$ cat config.mk
export PLATFORM = ihp-sg13g2
export DESIGN_NAME = cmp_mask_pack
export DESIGN_NICKNAME = d
export VERILOG_FILES = /design/src/rtl/cmp_mask_pack_pkg.sv /design/src/rtl/cmp_mask_pack.sv
export SDC_FILE = /design/constraint.sdc
export NUM_CORES = 1
export LEC_CHECK = 0
export ABC_AREA = 1
export CAP_MARGIN = 15
export CORE_AREA = 20 20 113 116
export DETAILED_ROUTE_END_ITERATION = 12
export DIE_AREA = 0 0 133 136
export DONT_BUFFER_PORTS = 1
export PLACE_DENSITY_LB_ADDON = 0.12
export SKIP_LAST_GASP = 1
export SLEW_MARGIN = 10
export SYNTH_ARGS = -nofsm -noshare
export SYNTH_HDL_FRONTEND = slang
export SYNTH_SLANG_ARGS = --single-unit
export TNS_END_PERCENT = 1
$ cat constraint.sdc
create_clock -name module_clk_i -period 4.05 [get_ports module_clk_i]
set_clock_uncertainty 0.2 [all_clocks]
set_input_delay 0.81 -clock module_clk_i [delete_from_list [all_inputs] [get_ports module_clk_i]]
set_output_delay 0.81 -clock module_clk_i [all_outputs]
set_load 0.03 [all_outputs]
$ cat src/rtl/cmp_mask_pack_pkg.sv
// Shared ALU package for the compare-mask packer.
// Holds the comparator flag-select encoding and the packer state encoding
// so that the datapath and any checker modules agree on both.
package cmp_mask_pack_pkg;

    // Flag select applied to every element of one collection.
    // Bit 1 inverts the selected flag, bit 0 picks GE/GT over LT/LE.
    typedef enum logic [1:0] {
        OP_LT_LE     = 2'b00,
        OP_GE_GT     = 2'b01,
        OP_NOT_LT_LE = 2'b10,
        OP_NOT_GE_GT = 2'b11
    } cmp_op_e;

    // Packer control states.
    typedef enum logic [1:0] {
        ST_IDLE    = 2'b00,
        ST_COLLECT = 2'b01,
        ST_DONE    = 2'b10
    } state_e;

endpackage

$ cat src/rtl/cmp_mask_pack.sv
// Compare-mask packer: collects one comparator flag per vector element and
// packs them into a MASK_WIDTH-bit mask, bit i holding element i's result.
//
// Ports:
//   module_clk_i  - block clock, all state on the rising edge
//   rst_ni        - asynchronous active-low reset
//   start_i       - begin a collection (honoured only when idle)
//   vl_i, op_i    - element count and flag select, sampled on accepted start
//   elem_valid_i  - comparator result presented (lt_le_i / ge_gt_i)
//   elem_ready_o  - block accepts a result this cycle
//   cmp_en_o      - comparator clock-gate enable (high while collecting)
//   mask_o        - packed mask; mask_valid_o flags it complete
//   mask_ready_i  - consumer takes the mask
//   busy_o        - block is not idle
module cmp_mask_pack
    import cmp_mask_pack_pkg::*;
#(
    parameter int MASK_WIDTH = 32,
    parameter int VL_WIDTH   = $clog2(MASK_WIDTH) + 1
) (
    input  logic                  module_clk_i,
    input  logic                  rst_ni,
    input  logic                  start_i,
    input  logic [VL_WIDTH-1:0]   vl_i,
    input  logic [1:0]            op_i,
    input  logic                  elem_valid_i,
    input  logic                  lt_le_i,
    input  logic                  ge_gt_i,
    output logic                  elem_ready_o,
    output logic                  cmp_en_o,
    output logic [MASK_WIDTH-1:0] mask_o,
    output logic                  mask_valid_o,
    input  logic                  mask_ready_i,
    output logic                  busy_o
);

    // Pick the comparator flag named by op and invert it when requested.
    function automatic logic sel_flag(input cmp_op_e op, input logic lt, input logic ge);
        logic f;
        case (op)
            OP_LT_LE:     f = lt;
            OP_GE_GT:     f = ge;
            OP_NOT_LT_LE: f = ~lt;
            OP_NOT_GE_GT: f = ~ge;
            default:      f = 1'b0;
        endcase
        return f;
    endfunction

    state_e                state_r, state_s;
    cmp_op_e               op_r, op_s;
    logic [VL_WIDTH-1:0]   vl_r, vl_s;
    logic [VL_WIDTH-1:0]   idx_r, idx_s;
    logic [MASK_WIDTH-1:0] mask_r, mask_s;
    logic [VL_WIDTH-1:0]   vl_clamp_s;
    logic                  flag_s;
    logic                  elem_ready_r;
    logic                  cmp_en_r;
    logic                  mask_valid_r;
    logic                  busy_r;

    // Clamp the requested length so the index never walks past the mask.
    always_comb begin
        vl_clamp_s = vl_i;
        if (32'(vl_i) > 32'(MASK_WIDTH)) begin
            vl_clamp_s = VL_WIDTH'(MASK_WIDTH);
        end else begin
            vl_clamp_s = vl_i;
        end
    end

    // Next-state, index, mask and latched-parameter logic.
    always_comb begin
        state_s = state_r;
        op_s    = op_r;
        vl_s    = vl_r;
        idx_s   = idx_r;
        mask_s  = mask_r;
        flag_s  = sel_flag(op_r, lt_le_i, ge_gt_i);
        case (state_r)
            ST_IDLE: begin
                if (start_i) begin
                    // Mask is cleared up front, so bits beyond vl stay zero
                    // and each accept only ever sets its own bit.
                    mask_s = {MASK_WIDTH{1'b0}};
                    idx_s  = {VL_WIDTH{1'b0}};
                    op_s   = cmp_op_e'(op_i);
                    vl_s   = vl_clamp_s;
                    if (vl_clamp_s == {VL_WIDTH{1'b0}}) begin
                        state_s = ST_DONE;
                    end else begin
                        state_s = ST_COLLECT;
                    end
                end else begin
                    state_s = ST_IDLE;
                end
            end
            ST_COLLECT: begin
                // elem_ready is high throughout COLLECT, so valid alone accepts.
                if (elem_valid_i) begin
                    mask_s = mask_r | (MASK_WIDTH'(flag_s) << idx_r);
                    idx_s  = idx_r + {{(VL_WIDTH-1){1'b0}}, 1'b1};
                    if (idx_s == vl_r) begin
                        state_s = ST_DONE;
                    end else begin
                        state_s = ST_COLLECT;
                    end
                end else begin
                    state_s = ST_COLLECT;
                end
            end
            ST_DONE: begin
                if (mask_ready_i) begin
                    state_s = ST_IDLE;
                end else begin
                    state_s = ST_DONE;
                end
            end
            default: begin
                state_s = ST_IDLE;
            end
        endcase
    end

    // State, datapath and output-flag registers; flags are decoded from the
    // next state so they line up exactly with the state they describe.
    always_ff @(posedge module_clk_i or negedge rst_ni) begin
        if (!rst_ni) begin
            state_r      <= ST_IDLE;
            op_r         <= OP_LT_LE;
            vl_r         <= {VL_WIDTH{1'b0}};
            idx_r        <= {VL_WIDTH{1'b0}};
            mask_r       <= {MASK_WIDTH{1'b0}};
            elem_ready_r <= 1'b0;
            cmp_en_r     <= 1'b0;
            mask_valid_r <= 1'b0;
            busy_r       <= 1'b0;
        end else begin
            state_r      <= state_s;
            op_r         <= op_s;
            vl_r         <= vl_s;
            idx_r        <= idx_s;
            mask_r       <= mask_s;
            elem_ready_r <= (state_s == ST_COLLECT);
            cmp_en_r     <= (state_s == ST_COLLECT);
            mask_valid_r <= (state_s == ST_DONE);
            busy_r       <= (state_s != ST_IDLE);
        end
    end

    assign elem_ready_o = elem_ready_r;
    assign cmp_en_o     = cmp_en_r;
    assign mask_o       = mask_r;
    assign mask_valid_o = mask_valid_r;
    assign busy_o       = busy_r;

endmodule

==> qor.yml, run 1 <==
layout:
  layout.nets: 305
  drive_above_1_share_pct: 12.20
  area_growth_pct: 2.056
  fin_area_um2: 4503
  fin_util_pct: 53.58
  antenna_cells: 0
pwr:
  p_leak_nw: 258.8
  swShare_pct: 31.75
  netSwitchingPower_w: 0.0004996
  power_density_nw_per_um2: 349.4
  power.total_w: 0.001573
  combPwrFrac_pct: 23.9
  seq_power_share_pct: 63.6
  ir_drop_v: 0.002617
  p_clk_share_pct: 12.5
  p_int_w: 0.001073
synth:
  postSynthCellCount: 280
  synth_fp_nets: 295
  ys_seq_elements: 49
  syn_area_um2: 4413
  yosysWarnings: 1
  yosys.area.top_type_share_pct: 54.40
  ys_types: 24
  yosysMostFrequentCell: "dfrbpq_1"
  synth.avg_cell_area_um2: 15.76
  synth-main-ff-cell: "dfrbpq_1"
  synth_commonest_cells: "49 x dfrbpq_1, 41 x nor2_1, 35 x inv_1"
  yosysSeqAreaShare_pct: 54.40
  yosysTopAreaCell: "dfrbpq_1"
  synthTopCellsByArea: "dfrbpq_1 54%, nor2_1 6.7%, a21oi_1 6.6%, nand2_1 4.9%, nand3_1 4.7%"
clock_network:
  post-cts-setup-buffer-count: 0
  cts_buffer_depth: 2
  post_cts_resized: 0
  cts_sinks: 49
  cts_hold_buf: 0
  clock_latency_ps: 230
  clk_pin_slew_worst_paths_ps: 50
  htreeDepth: 3
  cts_buffers: 9
  cts_tree: "done"
  clockRootBuffer: "buf_4"
detailed_routing:
  dr_wl_metal4_um: 114
  drt_iter0_drc: 75
  metal2Wirelength_mm: 3.827
  wl_per_cell_um: 25.11
  ant_nets: 0
  dr_wl_metal3_mm: 3.465
  drc: 0
  dr.pass1.iters: 4
  via_count: 1764
  drt-total-wl_mm: 7.408
  drt-vias-per-instance: 5.980
sta:
  report.final.slew_viol_count: 0
  setup_viol: 0
  finalHoldViolCount: 0
  fmax_ghz: 0.4908
  fin_tns_setup_ps: 0
  post-route-min-period_ps: 2037
  fanout_violations: 0
  worst_pin_slew_ps: 330.9
  grt_setup_unrepaired: "no"
  relSlewSlack_pct: 86.80
  fin_crit_sh_pct: 50.31
floorplanning:
  die_h_um: 136
  ios: 51
  start_util_pct: 52.50
  coreArea_um2: 8404
  dieWidth_um: 133
  die-area_um2: 18090
  fp-row-count: 24
  tap_cells: 0
place:
  gp_congestion: 0.4932
  portBuffers: 0
  placed_area_um2: 4335
  dp_hpwl_mm: 5.726
run:
  maxCapViolations: 0
outcome:
  status: "completed"
worst_setup_path:
  r2r_setup_slack_ps: 2170
  crit_type: "in -> reg"
  critPathArrivalTime_ps: 1940
  start_kind: "input port"
  required_ps: 3950
  critPathCaptureType: "flip-flop"
  path_max_fanout: 8
global_route:
  grt_max_degree: 50
  grt_pass1_vias: 1859
  grt_pass1_wl_mm: 11.82
  antenna_found_initial: 0
  gr-usage-all-layers_pct: 5.984
  globalRouteOverflowTotal: 0
hold_path:
  hp-class: "reg -> reg"
[cell type report]
type	count	area, um^2
Clock inverter	7	38.10
Sequential cell	49	2400
Clock buffer	9	130.6
Fill cell	481	3901
Multi-Input combinational cell	178	1613
Timing Repair Buffer	11	79.83
Inverter	41	241.3
[path summary, 6_finish.rpt]
check	startpoint	to	cells past startpoint
worst max-delay path	start_i	mask_o[8]	9
worst max register to register	cmp_en_o	mask_o[8]	10
worst min register to register	vl_r[0]	vl_r[0]	2
worst min-delay path	vl_r[0]	vl_r[0]	2
max in group asynchronous	rst_ni	op_r[1]	0
min in group asynchronous	rst_ni	vl_r[2]	0
[per-stage QoR]
step | cells | hold WS, ps | setup WS, ps
floorplan | 280 | 86.35 | 2238
detailed placement | 279 | 107.8 | 1765
global route | 295 | 154.9 | 1878
finish | 295 | 121.4 | 2013
global placement | 279 | 108.8 | 1862
CTS | 295 | 126.2 | 2006
[cell families (layout without fill, tap and decap cells)]
logic type | count (synthesis) | count (layout) | share of synthesized area [%]
xor gates and xnor gates | 8 | 8 | 2.632
DFF | 49 | 49 | 54.40
and+or+nand+nor | 126 | 126 | 24.47
AOI/OAI and AO/OA | 42 | 42 | 8.635
muxes | 2 | 2 | 0.8224
buffers and inverters | 53 | 68 | 9.046
[worst max-delay path, cell delays in order]
cell and delay [ps]:
nand3_1 280, inv_2 160, nor2_2 100, inv_2 70, nand2_2 90, inv_4 60
buf_1 160, nand3_1 130, a21oi_1 80
[flip-flops by register name, indices dropped and copies added, names as in the netlist]
signal,count
cmp_en_o,1
busy_o,1
idx_r,6
vl_r,6
mask_valid_o,1
op_r,2
mask_o,32
[per-layer routing]
metal / global-route usage, % / share of wire (%) / vias to the layer above
Metal1: - / - / 954
Metal2: 15.20 / 52 / 797
Metal3: 9.525 / 47 / 13
Metal4: 0 / 1.5 / 0
Metal5: 0 / 0 / -
[power by group through the flow]
| stage | Combinational [W] | Sequential [W] | Clock (W) |
|---|---|---|---|
| global placement | 0.000370 | 0.00102 | 0 |
| floorplan | 0.000346 | 0.000981 | 0 |
| detailed placement | 0.000377 | 0.00102 | 0 |
| global route | 0.000424 | 0.00102 | 0.000219 |
| CTS | 0.000379 | 0.00101 | 0.000201 |
| finish | 0.000376 | 0.00100 | 0.000196 |
[cells in the final DEF (no fill, tap or decap), drive strengths merged]
master  synthesis  routed
dfrbpq         49      49
inv            41      48
nand2          41      41
a21oi          32      32
xnor2           7       7
xor2            1       1
mux2            2       2
nor3           10      10
nor4            1       1
nor2           47      47
nor2b           2       2
buf            12      20
nand3          23      23
o21ai          10      10
nand4           2       2
(Power assumes the default switching activity.)
==> run 2, diff against run 1 <==
--- a/config.mk
+++ b/config.mk
@@ -5,11 +5,11 @@
 export SDC_FILE = /design/constraint.sdc
 export NUM_CORES = 1
 export LEC_CHECK = 0
-export ABC_AREA = 1
+export ABC_AREA = 0
 export CAP_MARGIN = 15
-export CORE_AREA = 20 20 113 116
+export CORE_AREA = 20 20 108 111
 export DETAILED_ROUTE_END_ITERATION = 12
-export DIE_AREA = 0 0 133 136
+export DIE_AREA = 0 0 128 131
 export DONT_BUFFER_PORTS = 1
 export PLACE_DENSITY_LB_ADDON = 0.12
 export SKIP_LAST_GASP = 1
==> constraint.sdc (replaced) <==
create_clock -name module_clk_i -period 1.76 [get_ports module_clk_i]
set_clock_uncertainty 0.2 [all_clocks]
set_input_delay 0.352 -clock module_clk_i [delete_from_list [all_inputs] [get_ports module_clk_i]]
set_output_delay 0.352 -clock module_clk_i [all_outputs]
set_load 0.03 [all_outputs]
==> run 2 against run 1 <==
  * Wire length down 5.1%
  * Highest routed layer unchanged
  * Core utilization up 0.89 points
  * First-iteration DRC count down 28%
  * Flip-flop and latch count unchanged
  * Clock power up 130%
  * Critical endpoint is now mask_valid_o
  * Setup slack worse by 1800 ps
==> qor.yml, run 2 <==
outcome:
  status: "completed"
synth:
  yosysWarnings: 1
  yosysMostFrequentCell: "dfrbpq_1"
  yosysSeqAreaShare_pct: 60.25
  postSynthCellCount: 216
  ys_types: 25
  yosys.area.top_type_share_pct: 60.25
  synth_fp_nets: 231
  synth-main-ff-cell: "dfrbpq_1"
  synthTopCellsByArea: "dfrbpq_1 60%, nor2_1 7.7%, a21oi_1 7.3%, o21ai_1 3.9%, xnor2_1 2.9%"
  syn_area_um2: 3984
  ys_seq_elements: 49
  synth.avg_cell_area_um2: 18.45
  synth_commonest_cells: "49 x dfrbpq_1, 42 x nor2_1, 32 x a21oi_1"
  yosysTopAreaCell: "dfrbpq_1"
place:
  post-place-ws_ps: 206.2
  portBuffers: 0
  gp_congestion: 0.4999
  placed_area_um2: 3992
  dp.cells: 219
  dp_hpwl_mm: 5.323
layout:
  fin_area_um2: 4160
  final_cell_mix: "49 x dfrbpq_1, 42 x nor2_1, 32 x a21oi_1, 17 x o21ai_1, 13 x nand2_1"
  final_common_cell: "dfrbpq_1"
  drive_above_1_share_pct: 7.234
  final_cells: 235
  area_growth_pct: 4.417
  layout.nets: 245
  antenna_cells: 0
  largest_reg_flops: 32
  num-fill-cells: 445
clock_network:
  cts_sinks: 49
  clk_pin_slew_worst_paths_ps: 50
  cts_tree: "done"
  clock_latency_ps: 230
  cts_buffers: 9
  post_cts_resized: 0
  htreeDepth: 3
  clockRootBuffer: "buf_4"
  cts_buffer_depth: 2
  post-cts-setup-buffer-count: 0
  cts_hold_buf: 0
global_route:
  busiest_layer: "Metal2"
  grt_use_metal2_pct: 13.90
  grt_pass1_vias: 1538
  grt_pass1_wl_mm: 10.76
  grt_max_degree: 50
  metal4_usage_pct: 0
  antenna_found_initial: 0
  gr-usage-all-layers_pct: 5.854
  globalRouteOverflowTotal: 0
  metal3_usage_pct: 9.896
sta:
  finalHoldViolCount: 0
  worst_pin_slew_ps: 360.6
  fin_tns_setup_ps: 0
  report.final.slew_viol_count: 0
  fmax_ghz: 0.6601
  setup_viol: 0
  post-route-min-period_ps: 1515
  fanout_violations: 0
  fin_crit_sh_pct: 86.08
  relSlewSlack_pct: 85.62
  worst_slack_ps: 245.1
  grt_setup_unrepaired: "no"
detailed_routing:
  dr.pass1.iters: 4
  drt_iter0_drc: 54
  drt-total-wl_mm: 7.030
  drt-vias-per-instance: 6.379
  wl_per_cell_um: 29.91
  via_count: 1499
  drc: 0
  ant_nets: 0
floorplanning:
  die-area_um2: 16770
  die_h_um: 131
  coreArea_um2: 7637
  dieWidth_um: 128
  fp-row-count: 23
  start_util_pct: 52.17
  ios: 51
  tap_cells: 0
worst_setup_path:
  crit_type: "reg -> reg"
  required_ps: 1670
  critPathCaptureType: "flip-flop"
  cp_cell_sequence: "and4_1 > nand2_1 > xnor2_1 > nor4_1 > a21o_1"
  path_max_fanout: 8
  cpMaxStageDelayCell: "dfrbpq_1"
  worst-path-buf-inv: 0
  critPathArrivalTime_ps: 1430
  start_kind: "flip-flop"
  cpPeakStageDelay_ps: 280
  critPathTopFamily: "simple AND/OR/NAND/NOR gates"
pwr:
  p_int_w: 0.002229
  power_density_nw_per_um2: 719.0
  p_clk_share_pct: 14.9
  p_leak_nw: 228.5
  netSwitchingPower_w: 0.0007618
  combPwrFrac_pct: 17.6
  seq_power_share_pct: 67.6
  swShare_pct: 25.47
  ir_drop_v: 0.003056
hold_path:
  hp-class: "in -> async"
run:
  maxCapViolations: 0
## run 2: changes by cell type after synthesis, sizes merged, moves of 6 or more
cell and change:
inv -36, nand2 -28, nand2b +6, nand3 -19
nor3 -6, o21ai +7
## run 2: metrics by stage
stage          power (W)  util, %  hold WS, ps
6_report        0.002991    54.48        18.55
5_1_grt         0.003128    54.48        1.975
4_1_cts         0.003009    54.48        18.98
2_1_floorplan   0.002432        -        69.90
3_5_place_dp    0.002570    52.27        90.91
3_3_place_gp    0.002543    52.27        84.90
## run 2: worst paths after layout
check,cells past startpoint,end,startpoint,slack [ps]
hold / removal,0,mask_o[29],rst_ni,20
min in group module_clk_i,2,idx_r[3],elem_valid_i,30
setup reg to reg,5,mask_valid_o,idx_r[1],250
max in group asynchronous,0,mask_o[3],rst_ni,1310
hold reg to reg,2,vl_r[1],vl_r[1],100
setup / recovery,5,mask_valid_o,idx_r[1],250
## run 2: layer usage
layer   wire, um  vias up
Metal1         -      801
Metal2      3618      687
Metal3      3340       11
Metal4        71        0
Metal5         0        -
## run 2: kinds of logic (layout without fill, tap and decap cells)
logic type	Yosys count	in the layout	share of synthesized area, %
AO/OA/AOI/OAI	51	51	11.79
XOR/XNOR	10	10	3.643
flip-flops	49	49	60.25
multiplexers	6	6	2.778
AND/OR/NAND/NOR	85	85	18.53
buffers and inverters	15	34	3.005
## run 2: power by group through the flow
| stage | clock, W | sequential (W) | combinational [W] |
|---|---|---|---|
| after floorplan | 0 | 0.00200 | 0.000430 |
| after global placement | 0 | 0.00204 | 0.000502 |
| after detailed placement | 0 | 0.00205 | 0.000524 |
| after CTS | 0.000456 | 0.00203 | 0.000527 |
| after global routing | 0.000498 | 0.00204 | 0.000590 |
| final | 0.000445 | 0.00202 | 0.000525 |
## run 2: cell type report
type / instances / area [um^2] / area share [%]
repair buffers: 13 / 99.79 / 2.399
multi-input cells: 152 / 1464 / 35.19
inverters: 5 / 27.22 / 0.6542
clock buffers: 9 / 130.6 / 3.140
clock inverters: 7 / 38.10 / 0.9158
flip-flops and latches: 49 / 2400 / 57.70
==> run 3, diff against run 2 <==
--- a/config.mk
+++ b/config.mk
@@ -11,7 +11,7 @@
 export DETAILED_ROUTE_END_ITERATION = 12
 export DIE_AREA = 0 0 128 131
 export DONT_BUFFER_PORTS = 1
-export PLACE_DENSITY_LB_ADDON = 0.12
+export PLACE_DENSITY = 0.74
 export SKIP_LAST_GASP = 1
 export SLEW_MARGIN = 10
 export SYNTH_ARGS = -nofsm -noshare
==> run 3 against run 2 <==
  * Die area stayed put
  * Power down 0.20%
  * Worst hold slack improved by 5.7 ps
  * Clock power fell by 1%
  * Setup slack better by 22 ps
  * Final cell count unchanged
  * Clock-buffer cell count did not move
  * Sequential share of layout area up 0.076 points
  * Flip-flop and latch count stayed put
  * Non-clock buffer count unchanged
  * Combinational power rose by 0.8%
  * Core utilization decreased by 0.071 points
==> qor.yml, run 3 (synthesized netlist as in run 2, its figures left out) <==
pwr:
  swShare_pct: 25.26
  netSwitchingPower_w: 0.0007539
  combPwrFrac_pct: 17.7
  p_int_w: 0.002231
  p_clk_share_pct: 14.7
  power_density_nw_per_um2: 718.5
  p_leak_nw: 236.1
  seq_power_share_pct: 67.6
  ir_drop_v: 0.005090
worst_setup_path:
  critPathCaptureType: "flip-flop"
  r2r-start: "mask_valid_o"
  cpMaxStageDelayCell: "nor4_2"
  r2r_end: "mask_o[21]"
  critPathCapture: "mask_o[21]"
  crit_cells: 5
  required_ps: 1660
  cpMostUsedCell: "nor2_1"
  crit_type: "reg -> reg"
  r2r_setup_slack_ps: 270
  critPathArrivalTime_ps: 1400
  worst-path-buf-inv: 0
  cpPeakStageDelay_ps: 370
  rr_worst_depth: 5
  start_kind: "flip-flop"
  cp_cell_sequence: "nor2_1 > nand2_1 > nor4_2 > a21oi_1 > nor2_1"
  critPathTopFamily: "simple AND/OR/NAND/NOR gates"
  startpoint: "mask_valid_o"
  path_max_fanout: 8
layout:
  final_cells: 235
  layout.nets: 245
  final_common_cell: "dfrbpq_1"
  area_growth_pct: 4.281
  antenna_cells: 0
  drive_above_1_share_pct: 5.957
  largest_reg_flops: 32
  final_cell_mix: "49 x dfrbpq_1, 42 x nor2_1, 32 x a21oi_1, 17 x o21ai_1"
sta:
  relSlewSlack_pct: 83.67
  report.final.slew_viol_count: 0
  worst_pin_slew_ps: 409.4
  post-route-min-period_ps: 1493
  setup_viol: 0
  grt_setup_unrepaired: "no"
  fin_tns_setup_ps: 0
  fmax_ghz: 0.6697
  finalHoldViolCount: 0
  fanout_violations: 0
  fin_crit_sh_pct: 84.84
detailed_routing:
  via_count: 1496
  wl_per_cell_um: 28.89
  drt_iter0_drc: 91
  ant_nets: 0
  dr.pass1.iters: 4
  maxUsedRoutingLayer: "Metal4"
  drt-total-wl_mm: 6.790
  drt-vias-per-instance: 6.366
  dr_wl_metal3_mm: 2.906
  dr_wl_metal4_um: 118
  metal2Wirelength_mm: 3.766
  drc: 0
clock_network:
  post_cts_resized: 0
  clock_latency_ps: 230
  cts_tree: "done"
  clockRootBuffer: "buf_4"
  cts_buffer_depth: 2
  cts_hold_buf: 0
  post-cts-setup-buffer-count: 0
  htreeDepth: 3
  cts_buffers: 9
  clk_pin_slew_worst_paths_ps: 50
  cts_sinks: 49
global_route:
  grt_pass1_wl_mm: 10.38
  gr-usage-all-layers_pct: 5.672
  antenna_found_initial: 0
  globalRouteOverflowTotal: 0
  grt_max_degree: 50
  grt_pass1_vias: 1500
outcome:
  status: "completed"
place:
  portBuffers: 0
  dp_hpwl_mm: 5.136
  dp.cells: 219
  gp_congestion: 0.5127
hold_path:
  hp-class: "in -> async"
floorplanning:
  dieWidth_um: 128
  start_util_pct: 52.17
  coreArea_um2: 7637
  tap_cells: 0
  die-area_um2: 16770
  die_h_um: 131
  ios: 51
  fp-row-count: 23
run:
  maxCapViolations: 0
-- run 3: layer usage --
metal | track usage [%] | vias up
Metal5 | 0 | -
Metal4 | 0 | 0
Metal3 | 8.773 | 16
Metal2 | 14.50 | 679
Metal1 | - | 801
-- run 3: power by group through the flow --
stage                     sequential, W  combinational, W  clock [W]
after floorplan                 0.00200          0.000430          0
after global placement          0.00204          0.000518          0
after detailed placement        0.00205          0.000529          0
after CTS                       0.00203          0.000530   0.000451
after global routing            0.00204          0.000591   0.000492
final                           0.00202          0.000529   0.000439
-- run 3: worst min path at each step --
stage / from / to / slack [ps]
after floorplan: vl_r[3] / vl_r[3] / 70
after detailed placement: vl_r[2] / vl_r[2] / 90
after global routing: rst_ni / mask_o[17] / 10
final: rst_ni / mask_o[20] / 20
after CTS: rst_ni / mask_o[21] / 30
after global placement: vl_r[4] / vl_r[4] / 90
-- run 3: area by class of cell --
cell class	count	area, um^2
inverter	5	27.22
multi-input combinational	152	1464
clock buffer	9	130.6
fill	410	3482
sequential	49	2400
clock inverter	7	38.10
timing repair buffer	13	94.35
-- run 3: worst register-to-register path: stages (launching register included) --
cell and delay [ps]:
dfrbpq_1 300, nor2_1 90, nand2_1 190, nor4_2 370
a21oi_1 150, nor2_1 70
-- run 3: through the flow --
| step | hold slack [ps] | area, um^2 | total power (W) | setup WS, ps | utilization, % |
|---|---|---|---|---|---|
| floorplan | 69.90 | 3984 | 0.002432 | 368.5 | - |
| global placement | 86.02 | 3986 | 0.002562 | 206.5 | 52.20 |
| detailed placement | 88.86 | 3986 | 0.002575 | 184.7 | 52.20 |
| CTS | 25.58 | 4155 | 0.003007 | 267.3 | 54.41 |
| global route | 10.22 | 4155 | 0.003121 | 118.6 | 54.41 |
| finish | 24.25 | 4155 | 0.002985 | 266.8 | 54.41 |
